`src/rtl/audio_i2s_frontend_if.sv`:
```
// Sample/handshake bundle between the I2S front end and the AI core.
interface audio_i2s_frontend_if;
  logic [15:0] audio_sample;
  logic        sample_valid;
  logic        start_analysis;
  logic        frame_active;
  logic        ai_busy;

  modport master (
    output audio_sample, sample_valid, start_analysis, frame_active,
    input  ai_busy
  );

  modport slave (
    input  audio_sample, sample_valid, start_analysis, frame_active,
    output ai_busy
  );
endinterface

```
`src/rtl/audio_i2s_frontend.sv`:
```
// Mono I2S deserialiser with DC removal, saturating power-of-two gain and a
// frame controller that feeds exactly FRAME_LEN samples per analysis.
module audio_i2s_frontend #(
  parameter int unsigned FRAME_LEN = 512,
  parameter int unsigned DC_SHIFT  = 8,
  parameter int unsigned ACC_W     = 16 + DC_SHIFT + 1
) (
  input  logic                  clk,
  input  logic                  rst_n,
  input  logic                  i2s_sck,
  input  logic                  i2s_ws,
  input  logic                  i2s_sd,
  input  logic                  enable,
  input  logic [2:0]            gain_shift,
  audio_i2s_frontend_if.master  core,
  output logic [15:0]           drop_count,
  output logic [15:0]           sat_count,
  output logic [15:0]           frames_done
);

  localparam int unsigned CNT_W = $clog2(FRAME_LEN + 1);
  localparam logic signed [23:0] G_MAX = 24'sd32767;
  localparam logic signed [23:0] G_MIN = -24'sd32768;

  typedef enum logic [1:0] {IDLE, ARM, STREAM, WAIT} state_t;

  logic [1:0]  sck_sync, ws_sync, sd_sync;
  logic        sck_prev;
  logic        sck_rise, ws_s, sd_s;

  logic [15:0] shreg;
  logic [4:0]  bit_cnt;
  logic        ws_last;
  logic        raw_valid;

  logic signed [ACC_W-1:0] dc_acc, dc_est, raw_ext;
  logic signed [16:0]      hp;
  logic signed [23:0]      g;
  logic                    sat_hi, sat_lo;
  logic [15:0]             sample_next;

  state_t           state;
  logic [CNT_W-1:0] sample_cnt;

  assign sck_rise = sck_sync[1] & ~sck_prev;
  assign ws_s     = ws_sync[1];
  assign sd_s     = sd_sync[1];

  always_ff @(posedge clk) begin
    if (!rst_n) begin
      sck_sync <= '0;
      ws_sync  <= '0;
      sd_sync  <= '0;
      sck_prev <= 1'b0;
    end else begin
      sck_sync <= {sck_sync[0], i2s_sck};
      ws_sync  <= {ws_sync[0], i2s_ws};
      sd_sync  <= {sd_sync[0], i2s_sd};
      sck_prev <= sck_sync[1];
    end
  end

  // A ws change marks the one-bit delay slot; only the first 16 left bits count.
  always_ff @(posedge clk) begin
    if (!rst_n) begin
      shreg     <= '0;
      bit_cnt   <= '0;
      ws_last   <= 1'b0;
      raw_valid <= 1'b0;
    end else begin
      raw_valid <= 1'b0;
      if (sck_rise) begin
        ws_last <= ws_s;
        if (ws_s != ws_last) begin
          bit_cnt <= '0;
        end else if (!ws_s && bit_cnt < 5'd16) begin
          shreg     <= {shreg[14:0], sd_s};
          bit_cnt   <= bit_cnt + 5'd1;
          raw_valid <= (bit_cnt == 5'd15);
        end
      end
    end
  end

  always_comb begin
    raw_ext     = {{(ACC_W-16){shreg[15]}}, shreg};
    dc_est      = dc_acc >>> DC_SHIFT;
    hp          = 17'(raw_ext - dc_est);
    g           = {{7{hp[16]}}, hp} <<< gain_shift;
    sat_hi      = (g > G_MAX);
    sat_lo      = (g < G_MIN);
    sample_next = sat_hi ? 16'h7FFF : (sat_lo ? 16'h8000 : g[15:0]);
  end

  // The filter path runs on every word; only the valid/drop decision depends on state.
  always_ff @(posedge clk) begin
    if (!rst_n) begin
      state               <= IDLE;
      sample_cnt          <= '0;
      dc_acc              <= '0;
      core.audio_sample   <= '0;
      core.sample_valid   <= 1'b0;
      core.start_analysis <= 1'b0;
      core.frame_active   <= 1'b0;
      drop_count          <= '0;
      sat_count           <= '0;
      frames_done         <= '0;
    end else begin
      core.sample_valid   <= 1'b0;
      core.start_analysis <= 1'b0;

      if (raw_valid) begin
        dc_acc            <= dc_acc + raw_ext - dc_est;
        core.audio_sample <= sample_next;
        if ((sat_hi || sat_lo) && sat_count != 16'hFFFF)
          sat_count <= sat_count + 16'd1;
        if (state == STREAM)
          core.sample_valid <= 1'b1;
        else if (drop_count != 16'hFFFF)
          drop_count <= drop_count + 16'd1;
      end

      case (state)
        IDLE: begin
          if (enable && !core.ai_busy) begin
            state               <= ARM;
            core.start_analysis <= 1'b1;
            core.frame_active   <= 1'b1;
          end
        end
        ARM: begin
          sample_cnt <= '0;
          state      <= STREAM;
        end
        STREAM: begin
          if (raw_valid) begin
            sample_cnt <= sample_cnt + 1'b1;
            if (sample_cnt == CNT_W'(FRAME_LEN - 1)) begin
              state       <= WAIT;
              frames_done <= frames_done + 16'd1;
            end
          end
        end
        WAIT: begin
          if (!core.ai_busy) begin
            state             <= IDLE;
            core.frame_active <= 1'b0;
          end
        end
        default: state <= IDLE;
      endcase
    end
  end

endmodule

```
`src/flat_wrapper.sv`:
```
// flat-port wrapper written by rule: the top's interface ports become plain ports
module audio_i2s_frontend_flat 
#(
  parameter int unsigned FRAME_LEN = 512,
  parameter int unsigned DC_SHIFT  = 8,
  parameter int unsigned ACC_W     = 16 + DC_SHIFT + 1
)
  (clk, rst_n, i2s_sck, i2s_ws, i2s_sd, enable, gain_shift, drop_count, sat_count, frames_done, core_audio_sample, core_sample_valid, core_start_analysis, core_frame_active, core_ai_busy);
  audio_i2s_frontend_if core_i ();
  input  logic clk;
  input  logic rst_n;
  input  logic i2s_sck;
  input  logic i2s_ws;
  input  logic i2s_sd;
  input  logic enable;
  input  logic [2:0] gain_shift;
  output logic [15:0] drop_count;
  output logic [15:0] sat_count;
  output logic [15:0] frames_done;
  output wire logic [$bits(core_i.audio_sample)-1:0] core_audio_sample;
  output wire logic [$bits(core_i.sample_valid)-1:0] core_sample_valid;
  output wire logic [$bits(core_i.start_analysis)-1:0] core_start_analysis;
  output wire logic [$bits(core_i.frame_active)-1:0] core_frame_active;
  input wire logic [$bits(core_i.ai_busy)-1:0] core_ai_busy;
  assign core_audio_sample = core_i.audio_sample;
  assign core_sample_valid = core_i.sample_valid;
  assign core_start_analysis = core_i.start_analysis;
  assign core_frame_active = core_i.frame_active;
  assign core_i.ai_busy = core_ai_busy;
  audio_i2s_frontend #(.FRAME_LEN(FRAME_LEN), .DC_SHIFT(DC_SHIFT), .ACC_W(ACC_W)) u_core (.clk(clk), .rst_n(rst_n), .i2s_sck(i2s_sck), .i2s_ws(i2s_ws), .i2s_sd(i2s_sd), .enable(enable), .gain_shift(gain_shift), .core(core_i), .drop_count(drop_count), .sat_count(sat_count), .frames_done(frames_done));
endmodule
```
`config.mk`:
```
export PLATFORM = asap7
export DESIGN_NAME = audio_i2s_frontend_flat
export DESIGN_NICKNAME = d
export VERILOG_FILES = /design/src/rtl/audio_i2s_frontend_if.sv /design/src/rtl/audio_i2s_frontend.sv /design/src/flat_wrapper.sv
export SDC_FILE = /design/constraint.sdc
export NUM_CORES = 1
export LEC_CHECK = 0
export ABC_CLOCK_PERIOD_IN_PS = 1880
export BUFFER_PORTS_ARGS = -buffer_cell BUFx2_ASAP7_75t_R
export CORE_MARGIN = 1.2
export CORE_UTILIZATION = 60
export CORNER = TC
export DETAILED_ROUTE_END_ITERATION = 10
export PLACE_DENSITY = 0.86
export REMOVE_ABC_BUFFERS = 1
export SLEW_MARGIN = 20
export SYNTH_ARGS = -nofsm -noshare
export SYNTH_HDL_FRONTEND = slang
export SYNTH_SLANG_ARGS = --single-unit
export TNS_END_PERCENT = 20
```
`constraint.sdc`:
```
# times in ps, capacitances in fF
create_clock -name clk -period 1880 [get_ports clk]
set_input_delay 0 -clock clk [delete_from_list [all_inputs] [get_ports clk]]
set_output_delay 0 -clock clk [all_outputs]
set_load 0.5 [all_outputs]
```
==> impl_metrics.py, run 1 <==
metrics = {
    "run_status": {
        "status": "complete, no violations",
    },
    "detailed_routing": {
        "drtIter0Drc": 246,
        "dr_wl_m4_um": 226,
        "num_vias": 10100,
        "wl_m2_um": 951,
        "routed-wl-m3_mm": 1.299,
        "drt-total-wl_mm": 2.544,
        "wl_per_cell_um": 1.903,
        "drc": 0,
        "antenna_left": 0,
        "drtPass1Iterations": 4,
        "viasPerCell": 7.551,
    },
    "critical_path": {
        "critPathCaptureType": "flop",
        "criticalPathCategory": "flop to flop",
        "crit_path_start_kind": "flop",
        "crit_arrival_ps": 753,
        "required_ps": 1945,
        "crit_fanout": 4,
    },
    "synthesis": {
        "synthXorXnorAreaFrac": 0.09068,
        "seq_area_frac_synth": 0.2826,
        "synth_compound_area_frac": 0.2405,
        "synth_seq_cells": 134,
        "synth_area_leaders": "DFFHQNx1 28%, OA211x2 6.2%, NAND2x1 6.1%",
        "syn_avg_cell_area_sq_um": 0.1218,
        "synth_commonest_cells": "146 x INVx1, 134 x DFFHQNx1, 97 x NAND2x1",
        "synthCells": 1135,
        "netlist.area_leader.share": 0.2826,
        "synth.largest_area_cell": "DFFHQNx1",
        "synth_cell_types": 37,
        "syn-cell-area_sq_um": 138.3,
        "synthAdderAreaFrac": 0.05968,
        "synthSimpleGateAreaFrac": 0.2570,
        "synthFlopType": "DFFHQNx1",
        "synth_most_common_cell": "INVx1",
        "ys_warn_count": 1,
        "synth-async-reset-ratio": 0,
        "synth_comb_area_leader": "simple AND/OR/NAND/NOR gates",
    },
    "place": {
        "gp_congestion": 0.5880,
        "placed_area_sq_um": 144.1,
        "placedCellCount": 1280,
        "port_buffers": 76,
        "dpl.hpwl_mm": 1.848,
    },
    "min_path": {
        "worstHoldPathType": "input port to flop",
    },
    "sta": {
        "min_period_over_period": 0.3659,
        "finClkSkew_ps": 5.807,
        "setup_tns_ps": 0,
        "setup_viol": 0,
        "min_period_ps": 687.9,
        "fmaxAchievable_mhz": 1454,
        "slew_violations": 0,
        "finalHoldViolCount": 0,
        "slew_headroom": 0.3359,
        "hold_slack_ps": 6.080,
        "worst_pin_slew_ps": 212.5,
        "rsz0062_at_grt": "no",
    },
    "floorplan": {
        "rows": 55,
        "boundaryPins": 77,
        "core_sq_um": 224.5,
        "die_w_um": 17.58,
        "die_y_um": 17.58,
        "initial_utilization": 0.6158,
        "die_area_sq_um": 309.1,
    },
    "global_routing": {
        "grt_max_degree": 123,
        "gr-usage-all-layers": 0.1003,
        "grt_pass1_vias": 9174,
        "overflow": 0,
        "grt_pass1_wl_mm": 4.178,
    },
    "power_and_ir_drop": {
        "pwr-share-comb": 0.258,
        "sw_frac_of_total": 0.2901,
        "finalPower_mw": 0.2536,
        "netSwitchingPower_mw": 0.07357,
        "power.density_nw_per_um2": 1661,
        "vdd_drop_max_mv": 0.7264,
        "leakage_nw": 148.8,
        "p_int_mw": 0.1798,
        "p_clk_frac": 0.396,
        "p_seq_frac": 0.345,
    },
    "finish": {
        "final_area_sq_um": 152.7,
        "layout-drive-gt1-share": 0.3953,
        "layout.nets": 1249,
        "instances_no_fill": 1337,
        "fillers": 1096,
        "area_delta_synth_final_pct": 10.43,
        "antenna_cells": 0,
    },
    "clock_tree": {
        "cts_root_buf": "BUFx4",
        "clock-sinks": 134,
        "post-cts-setup-buffers": 0,
        "tritoncts": "done",
        "cts_resized": 0,
        "path_clk_slew_ps": 17,
        "cts_buffer_depth": 2,
        "clock_latency_ps": 85,
        "htreeDepth": 4,
        "numCtsBuffers": 17,
    },
    "job": {
        "maxCapViolCount": 0,
    },
}
==> cell type report <==
cell class / count / area [sq um] / share of cell area
Timing Repair Buffer: 104 / 7.684 / 0.05032
Clock buffer: 22 / 5.001 / 0.03275
Multi-Input combinational cell: 811 / 89.58 / 0.5867
Tap cell: 110 / 3.208 / 0.02101
Inverter: 146 / 6.386 / 0.04182
Clock inverter: 10 / 1.764 / 0.01155
Sequential cell: 134 / 39.07 / 0.2559
==> worst max-delay path, stage by stage (launching register included) <==
cell and delay (ps):
DFFHQNx1 67, INVx1 34, FAx1 77, INVx1 20, FAx1 33, FAx1 40, INVx1 18, MAJx2 32
AO21x1 26, AO21x1 23, AND4x1 20, OA211x2 40, OA222x2 34, OR3x1 39, AO32x1 43, AND5x1 27
OR3x1 31, XNOR2x2 27, OA21x2 24, NOR2x1 10
==> stage by stage <==
stage,util,worst slack [ps]
2_1_floorplan,-,1161
3_3_place_gp,0.6418,1209
3_5_place_dp,0.6418,1200
4_1_cts,0.6801,1190
5_1_grt,0.6801,1168
6_report,0.6801,1192
==> kinds of logic (layout without fill, tap and decap cells) <==
group | Yosys count | count (layout)
buffers and inverters | 190 | 282
XOR/XNOR | 78 | 78
adder cells (fa/ha/maj) | 49 | 49
AND/OR/NAND/NOR | 391 | 391
AO/OA/AOI/OAI | 293 | 293
flip-flops | 134 | 134
==> routing by layer <==
metal / up-vias / share of wire / track usage
M7: - / 0 / 0
M4: 69 / 0.089 / 0.01791
M3: 549 / 0.51 / 0.2153
M1: 3968 / - / -
M5: 0 / 0.026 / 0.02811
M2: 5510 / 0.37 / 0.2239
M6: 0 / 0 / 0
==> worst paths after layout <==
kind | start | end | slack [ps] | depth (start not counted)
min | core_ai_busy | u_core.state[1] | 6 | 5
min reg2reg | u_core.sd_sync[0] | u_core.sd_sync[1] | 45 | 1
max | u_core.dc_acc[9] | u_core.dc_acc[23] | 1192 | 19
max reg2reg | u_core.dc_acc[9] | u_core.dc_acc[23] | 1192 | 19
==> registers in the layout (all words and copies together) (netlist names), 2 cells and up <==
name and cells:
u_core.drop_count 16, u_core.sd_sync 2, u_core.sck_sync 2, u_core.state 2, u_core.ws_sync 2, u_core.bit_cnt 5
u_core.shreg 16, u_core.sat_count 16, u_core.frames_done 16, u_core.core.audio_sample 16, u_core.dc_acc 25, u_core.sample_cnt 10
==> repair_timing <==
item | CTS | global route
setup endpoints to repair | 0 | 0
hold endpoints to repair | 20 | 0
hold buffers | 25 | 0
==> power groups by stage <==
stage	sequential (mW)	clock, mW	combinational, mW
finish	0.0875	0.101	0.0655
global placement	0.0904	0	0.0633
global route	0.0875	0.103	0.0681
CTS	0.0876	0.101	0.0652
detailed placement	0.0904	0	0.0638
floorplan	0.0901	0	0.0570
==> placed cells by master (no fill, tap or decap), types with 25 or more instances in the layout <==
| cell type | n |
|---|---|
| INVx1 | 146 |
| DFFHQNx1 | 134 |
| BUFx2 | 101 |
| NAND2x1 | 97 |
| AO21x1 | 91 |
| AND2x2 | 83 |
| OA211x2 | 73 |
| AND3x1 | 60 |
| OA21x2 | 47 |
| XNOR2x2 | 45 |
| OR3x1 | 44 |
| NOR2x1 | 34 |
| XOR2x2 | 31 |
| OR2x2 | 30 |
| FAx1 | 25 |
(Power assumes the default switching activity.)
==> run 2: changes to the inputs <==
--- a/config.mk
+++ b/config.mk
@@ -5,7 +5,7 @@
 export SDC_FILE = /design/constraint.sdc
 export NUM_CORES = 1
 export LEC_CHECK = 0
-export ABC_CLOCK_PERIOD_IN_PS = 1880
+export ABC_CLOCK_PERIOD_IN_PS = 665
 export BUFFER_PORTS_ARGS = -buffer_cell BUFx2_ASAP7_75t_R
 export CORE_MARGIN = 1.2
 export CORE_UTILIZATION = 60
==> constraint.sdc (replaced) <==
# times in ps, capacitances in fF
create_clock -name clk -period 665 [get_ports clk]
set_input_delay 0 -clock clk [delete_from_list [all_inputs] [get_ports clk]]
set_output_delay 0 -clock clk [all_outputs]
set_load 0.5 [all_outputs]
==> run 2 against run 1 <==
  * Maximum frequency up 6.6%
  * Highest routed layer unchanged
  * Non-clock buffer count up 21
  * Core utilization up 0.83 points
  * Critical path depth unchanged
  * Final area up 1.2%
  * Total power rose to 2.9 times the previous value
  * Sequential share of layout area down 0.31 points
  * First-iteration DRC count up 4.1%
  * Hold slack better by 0.29 ps
  * Combinational power rose to 2.8 times the previous value
  * Largest cell class unchanged
  * Sequential power rose to 2.8 times the previous value
==> impl_metrics.py, run 2 (synthesized netlist as in run 1, its figures left out) <==
metrics = {
    "run_status": {
        "status": "complete, no violations",
    },
    "floorplan": {
        "rows": 55,
        "die_w_um": 17.58,
        "core_sq_um": 224.5,
        "initial_utilization": 0.6158,
        "die_area_sq_um": 309.1,
        "die_y_um": 17.58,
        "boundaryPins": 77,
    },
    "critical_path": {
        "criticalPathCategory": "flop to flop",
        "crit_slowest_cell": "FAx1",
        "slowest_delay_ps": 64,
        "critical_path.most_common_cell": "FAx1",
        "crit_fanout": 4,
        "required_ps": 732,
        "crit_chain": "INVx2, FAx1, INVx1, FAx1, FAx1, INVx1, MAJx2, AO21x1, AO21x1, AND4x1, OA211x2, OA222x2, OR3x1, AO32x1, AND5x1, OR3x1, XNOR2x2, OA21x2, NOR2x1",
        "crit_arrival_ps": 712,
        "crit_path_start_kind": "flop",
        "critPathCaptureType": "flop",
    },
    "clock_tree": {
        "cts_root_buf": "BUFx4",
        "clock_latency_ps": 85,
        "cts_buffer_depth": 2,
        "tritoncts": "done",
        "path_clk_slew_ps": 16,
        "clock-sinks": 134,
        "numCtsBuffers": 17,
        "htreeDepth": 4,
    },
    "power_and_ir_drop": {
        "p_seq_frac": 0.336,
        "p_int_mw": 0.5364,
        "leakage_nw": 153.7,
        "pwr-share-comb": 0.253,
        "vdd_drop_max_mv": 2.188,
        "power.density_nw_per_um2": 4764,
        "p_clk_frac": 0.411,
        "sw_frac_of_total": 0.2713,
        "netSwitchingPower_mw": 0.1997,
        "finalPower_mw": 0.7363,
    },
    "place": {
        "placed_area_sq_um": 145.6,
        "gp_congestion": 0.5657,
        "dpl.hpwl_mm": 1.878,
        "dp_worst_setup_slack_ps": 12.94,
        "port_buffers": 76,
    },
    "detailed_routing": {
        "viasPerCell": 7.409,
        "drt-total-wl_mm": 2.535,
        "antenna_left": 0,
        "drtPass1Iterations": 4,
        "drc": 0,
        "drtIter0Drc": 256,
        "num_vias": 10060,
        "wl_per_cell_um": 1.867,
    },
    "finish": {
        "layout-drive-gt1-share": 0.4063,
        "final_common_cell": "INVx1",
        "largest_register_ffs": 25,
        "antenna_cells": 0,
        "final_cell_mix": "145 x INVx1, 134 x DFFHQNx1, 101 x BUFx2",
        "final_area_sq_um": 154.6,
        "area_delta_synth_final_pct": 11.78,
        "regMostFlops": "u_core.dc_acc",
        "layout.nets": 1270,
    },
    "global_routing": {
        "grt_max_degree": 71,
        "grt_pass1_wl_mm": 4.209,
        "grt_pass1_vias": 9390,
        "overflow": 0,
        "gr-usage-all-layers": 0.1006,
    },
    "sta": {
        "slew_violations": 0,
        "finClkSkew_ps": 5.435,
        "fmaxAchievable_mhz": 1550,
        "min_period_over_period": 0.9701,
        "worst_slack_ps": 19.86,
        "setup_viol": 0,
        "worst_pin_slew_ps": 190.7,
        "slew_headroom": 0.4040,
        "min_period_ps": 645.1,
        "finalHoldViolCount": 0,
    },
    "min_path": {
        "worstHoldPathType": "input port to flop",
    },
    "job": {
        "maxCapViolCount": 0,
    },
}
==> run 2: metal layers <==
metal | routed length [um] | vias to the layer above | track usage | share of wire
M7 | 0 | - | 0 | 0
M6 | 0 | 0 | 0 | 0
M1 | - | 4010 | - | -
M3 | 1289 | 550 | 0.2127 | 0.51
M5 | 57 | 0 | 0.02347 | 0.022
M4 | 247 | 61 | 0.01957 | 0.097
M2 | 940 | 5440 | 0.2313 | 0.37
==> run 2: critical path: cells and delay by family, from the launching register on <==
| kind | cells | cell delay, ps |
|---|---|---|
| AND/OR/NAND/NOR | 5 | 127 |
| adder cells (fa/ha/maj) | 4 | 165 |
| AO/OA/AOI/OAI | 6 | 191 |
| XOR/XNOR | 1 | 27 |
| flip-flops | 1 | 60 |
| buffers and inverters | 3 | 54 |
==> run 2: cell type report <==
type | instances | area [sq um]
multi-input cells | 811 | 89.58
fillers | 1075 | 69.97
flip-flops and latches | 134 | 39.07
repair buffers | 125 | 9.462
inverters | 146 | 6.401
clock buffers | 25 | 5.934
well taps | 110 | 3.208
clock inverters | 7 | 0.9040
==> run 2: final timing paths <==
| kind | start | slack, ps | cells past startpoint | to |
|---|---|---|---|---|
| min reg2reg | u_core.sck_sync[0] | 49 | 1 | u_core.sck_sync[1] |
| min | core_ai_busy | 6 | 5 | u_core.state[1] |
| max reg2reg | u_core.dc_acc[9] | 20 | 19 | u_core.dc_acc[23] |
| max | u_core.dc_acc[9] | 20 | 19 | u_core.dc_acc[23] |
==> run 2: metrics by stage <==
stage	hold slack, ps	TNS [ps]	std cells	utilization
global route	3.322	-1.744	1358	0.6884
global placement	22.68	0	1298	0.6486
detailed placement	22.71	0	1298	0.6486
CTS	3.652	0	1355	0.6871
finish	6.374	0	1358	0.6884
floorplan	1.852	-119.1	1091	-
==> run 2: power groups by stage <==
stage / sequential, mW / clock (mW) / combinational [mW]
2_1_floorplan: 0.255 / 0 / 0.161
3_3_place_gp: 0.255 / 0 / 0.180
3_5_place_dp: 0.255 / 0 / 0.182
4_1_cts: 0.247 / 0.303 / 0.185
5_1_grt: 0.247 / 0.310 / 0.194
6_report: 0.247 / 0.303 / 0.186
==> run 2: repair_timing <==
action                                  4_1_cts  5_1_grt
hold endpoints to repair                     10        0
gates resized for setup                       0        1
setup buffers                                 0        3
hold buffers                                 25        0
endpoints found under the setup margin        0        1
==> run 3: changes to the inputs <==
==> constraint.sdc (replaced) <==
# times in ps, capacitances in fF
create_clock -name clk -period 665 [get_ports clk]
set_input_delay 33.25 -clock clk [delete_from_list [all_inputs] [get_ports clk]]
set_output_delay 33.25 -clock clk [all_outputs]
set_load 0.5 [all_outputs]
==> run 3 against run 2 <==
  * Sequential share of layout area is 0.28 points higher
  * Non-clock buffer count is 12 lower
  * Global-route usage is 0.17 points lower
==> impl_metrics.py, run 3 (synthesized netlist as in run 1, its figures left out) <==
metrics = {
    "min_path": {
        "hold_path.startpoint": "i2s_sck",
        "worstHoldPathType": "input port to flop",
        "hold_depth": 5,
        "whs_endpoint": "u_core.sck_sync[0]",
    },
    "sta": {
        "min_period_over_period": 0.9622,
        "slew_headroom": 0.4062,
        "min_period_ps": 639.9,
        "finalHoldViolCount": 0,
        "worst_slack_ps": 25.14,
        "setup_viol": 0,
        "slew_violations": 0,
        "finClkSkew_ps": 7.154,
        "worst_pin_slew_ps": 190.0,
        "fmaxAchievable_mhz": 1563,
    },
    "critical_path": {
        "criticalPathCategory": "flop to flop",
        "worst-r2r-cell-count": 19,
        "crit_arrival_ps": 707,
        "r2r_slack_ps": 25,
        "crit_fanout": 4,
        "critPathCaptureType": "flop",
        "required_ps": 732,
        "timing.rr.end": "u_core.dc_acc[23]",
        "crit_path_start_kind": "flop",
        "reg2reg_from": "u_core.dc_acc[9]",
    },
    "floorplan": {
        "core_sq_um": 224.5,
        "die_y_um": 17.58,
        "die_area_sq_um": 309.1,
        "rows": 55,
        "initial_utilization": 0.6158,
        "die_w_um": 17.58,
        "boundaryPins": 77,
    },
    "clock_tree": {
        "numCtsBuffers": 17,
        "tritoncts": "done",
        "clock_latency_ps": 86,
        "clock-sinks": 134,
        "path_clk_slew_ps": 17,
        "cts_buffer_depth": 2,
        "cts_root_buf": "BUFx4",
        "cts_resized": 0,
        "htreeDepth": 4,
    },
    "finish": {
        "antenna_cells": 0,
        "regMostFlops": "u_core.dc_acc",
        "layout.nets": 1258,
        "area_delta_synth_final_pct": 10.57,
        "fin_util": 0.6809,
        "largest_register_ffs": 25,
        "final_cell_mix": "146 x INVx1, 134 x DFFHQNx1, 97 x NAND2x1",
        "fillers": 1107,
        "final_common_cell": "INVx1",
        "layout-drive-gt1-share": 0.3997,
        "seqCellArea_sq_um": 39.07,
        "final_area_sq_um": 152.9,
        "multi_input_area_sq_um": 89.58,
    },
    "place": {
        "placed_area_sq_um": 145.7,
        "dp_worst_setup_slack_ps": 14.54,
        "dpl.hpwl_mm": 1.879,
        "port_buffers": 76,
        "gp_congestion": 0.5652,
    },
    "power_and_ir_drop": {
        "p_seq_frac": 0.348,
        "p_int_mw": 0.5157,
        "vdd_drop_max_mv": 2.080,
        "pwr-share-comb": 0.261,
        "leakage_nw": 151.7,
        "p_clk_frac": 0.391,
        "sw_frac_of_total": 0.2737,
        "power.density_nw_per_um2": 4646,
        "netSwitchingPower_mw": 0.1944,
        "finalPower_mw": 0.7103,
    },
    "detailed_routing": {
        "dr_wl_m4_um": 219,
        "wl_per_cell_um": 1.866,
        "num_vias": 10110,
        "viasPerCell": 7.507,
        "drc": 0,
        "antenna_left": 0,
        "wl_m2_um": 945,
        "drtPass1Iterations": 4,
        "drt-total-wl_mm": 2.512,
        "drtIter0Drc": 228,
        "routed-wl-m3_mm": 1.285,
    },
    "global_routing": {
        "grt_pass1_wl_mm": 4.129,
        "grt_pass1_vias": 9351,
        "gr-usage-all-layers": 0.09895,
        "grt_max_degree": 71,
        "overflow": 0,
    },
    "run_status": {
        "status": "complete, no violations",
    },
    "job": {
        "maxCapViolCount": 0,
    },
}
-- run 3: cell count changes in the layout (fill, tap and decap cells not counted), moves of 2 or more --
cell / previous run / this run
INVx6: 2 / 0
BUFx4f: 0 / 3
BUFx2: 101 / 89
BUFx10: 20 / 18
-- run 3: what timing repair did --
item	in CTS	in global routing
setup endpoints to repair	0	1
endpoints found under the hold margin	5	1
hold buffers	11	1
setup buffers	0	3
-- run 3: stage by stage --
| stage | instances | hold slack, ps | setup TNS, ps |
|---|---|---|---|
| 2_1_floorplan | 1091 | 35.10 | -119.1 |
| 6_report | 1346 | 17.28 | 0 |
| 3_3_place_gp | 1299 | 49.48 | 0 |
| 4_1_cts | 1342 | 0.3184 | 0 |
| 5_1_grt | 1346 | 14.61 | -5.286 |
| 3_5_place_dp | 1299 | 49.17 | 0 |
-- run 3: cell type report --
| type | count | share of cell area |
|---|---|---|
| flip-flops and latches | 134 | 0.2556 |
| clock inverters | 6 | 0.003433 |
| well taps | 110 | 0.02098 |
| repair buffers | 113 | 0.05627 |
| multi-input cells | 811 | 0.5859 |
| clock buffers | 26 | 0.03605 |
| inverters | 146 | 0.04177 |
-- run 3: worst max path at each step --
stage,start,to,slack [ps],cells past startpoint
after detailed placement,u_core.dc_acc[9],u_core.dc_acc[23],15,19
after CTS,u_core.dc_acc[9],u_core.dc_acc[23],8,19
after global placement,u_core.dc_acc[9],u_core.dc_acc[23],25,19
after floorplan,u_core.raw_valid,u_core.frames_done[13],-54,12
after global routing,u_core.dc_acc[9],u_core.dc_acc[23],-5,19
final,u_core.dc_acc[9],u_core.dc_acc[23],25,19
-- run 3: per-layer routing --
| metal | share of wire | track usage |
|---|---|---|
| M4 | 0.087 | 0.01816 |
| M7 | 0 | 0 |
| M2 | 0.38 | 0.2254 |
| M6 | 0 | 0 |
| M5 | 0.024 | 0.02718 |
| M3 | 0.51 | 0.2088 |
-- run 3: critical path, cell delays in order (launching register included) --
cell and delay, ps:
DFFHQNx1 56, INVx1 19, FAx1 64, INVx1 19
FAx1 29, FAx1 38, INVx1 17, MAJx2 32
AO21x1 28, AO21x1 24, AND4x1 20, OA211x2 39
OA222x2 33, OR3x1 39, AO32x1 43, AND5x1 27
OR3x1 30, XNOR2x2 27, OA21x2 24, NOR2x1 10
-- run 3: power groups by stage --
stage               clock network, mW  registers [mW]  logic (mW)
detailed placement                  0           0.255       0.182
floorplan                           0           0.255       0.161
finish                          0.278           0.247       0.185
global route                    0.286           0.247       0.193
CTS                             0.279           0.247       0.184
global placement                    0           0.255       0.181
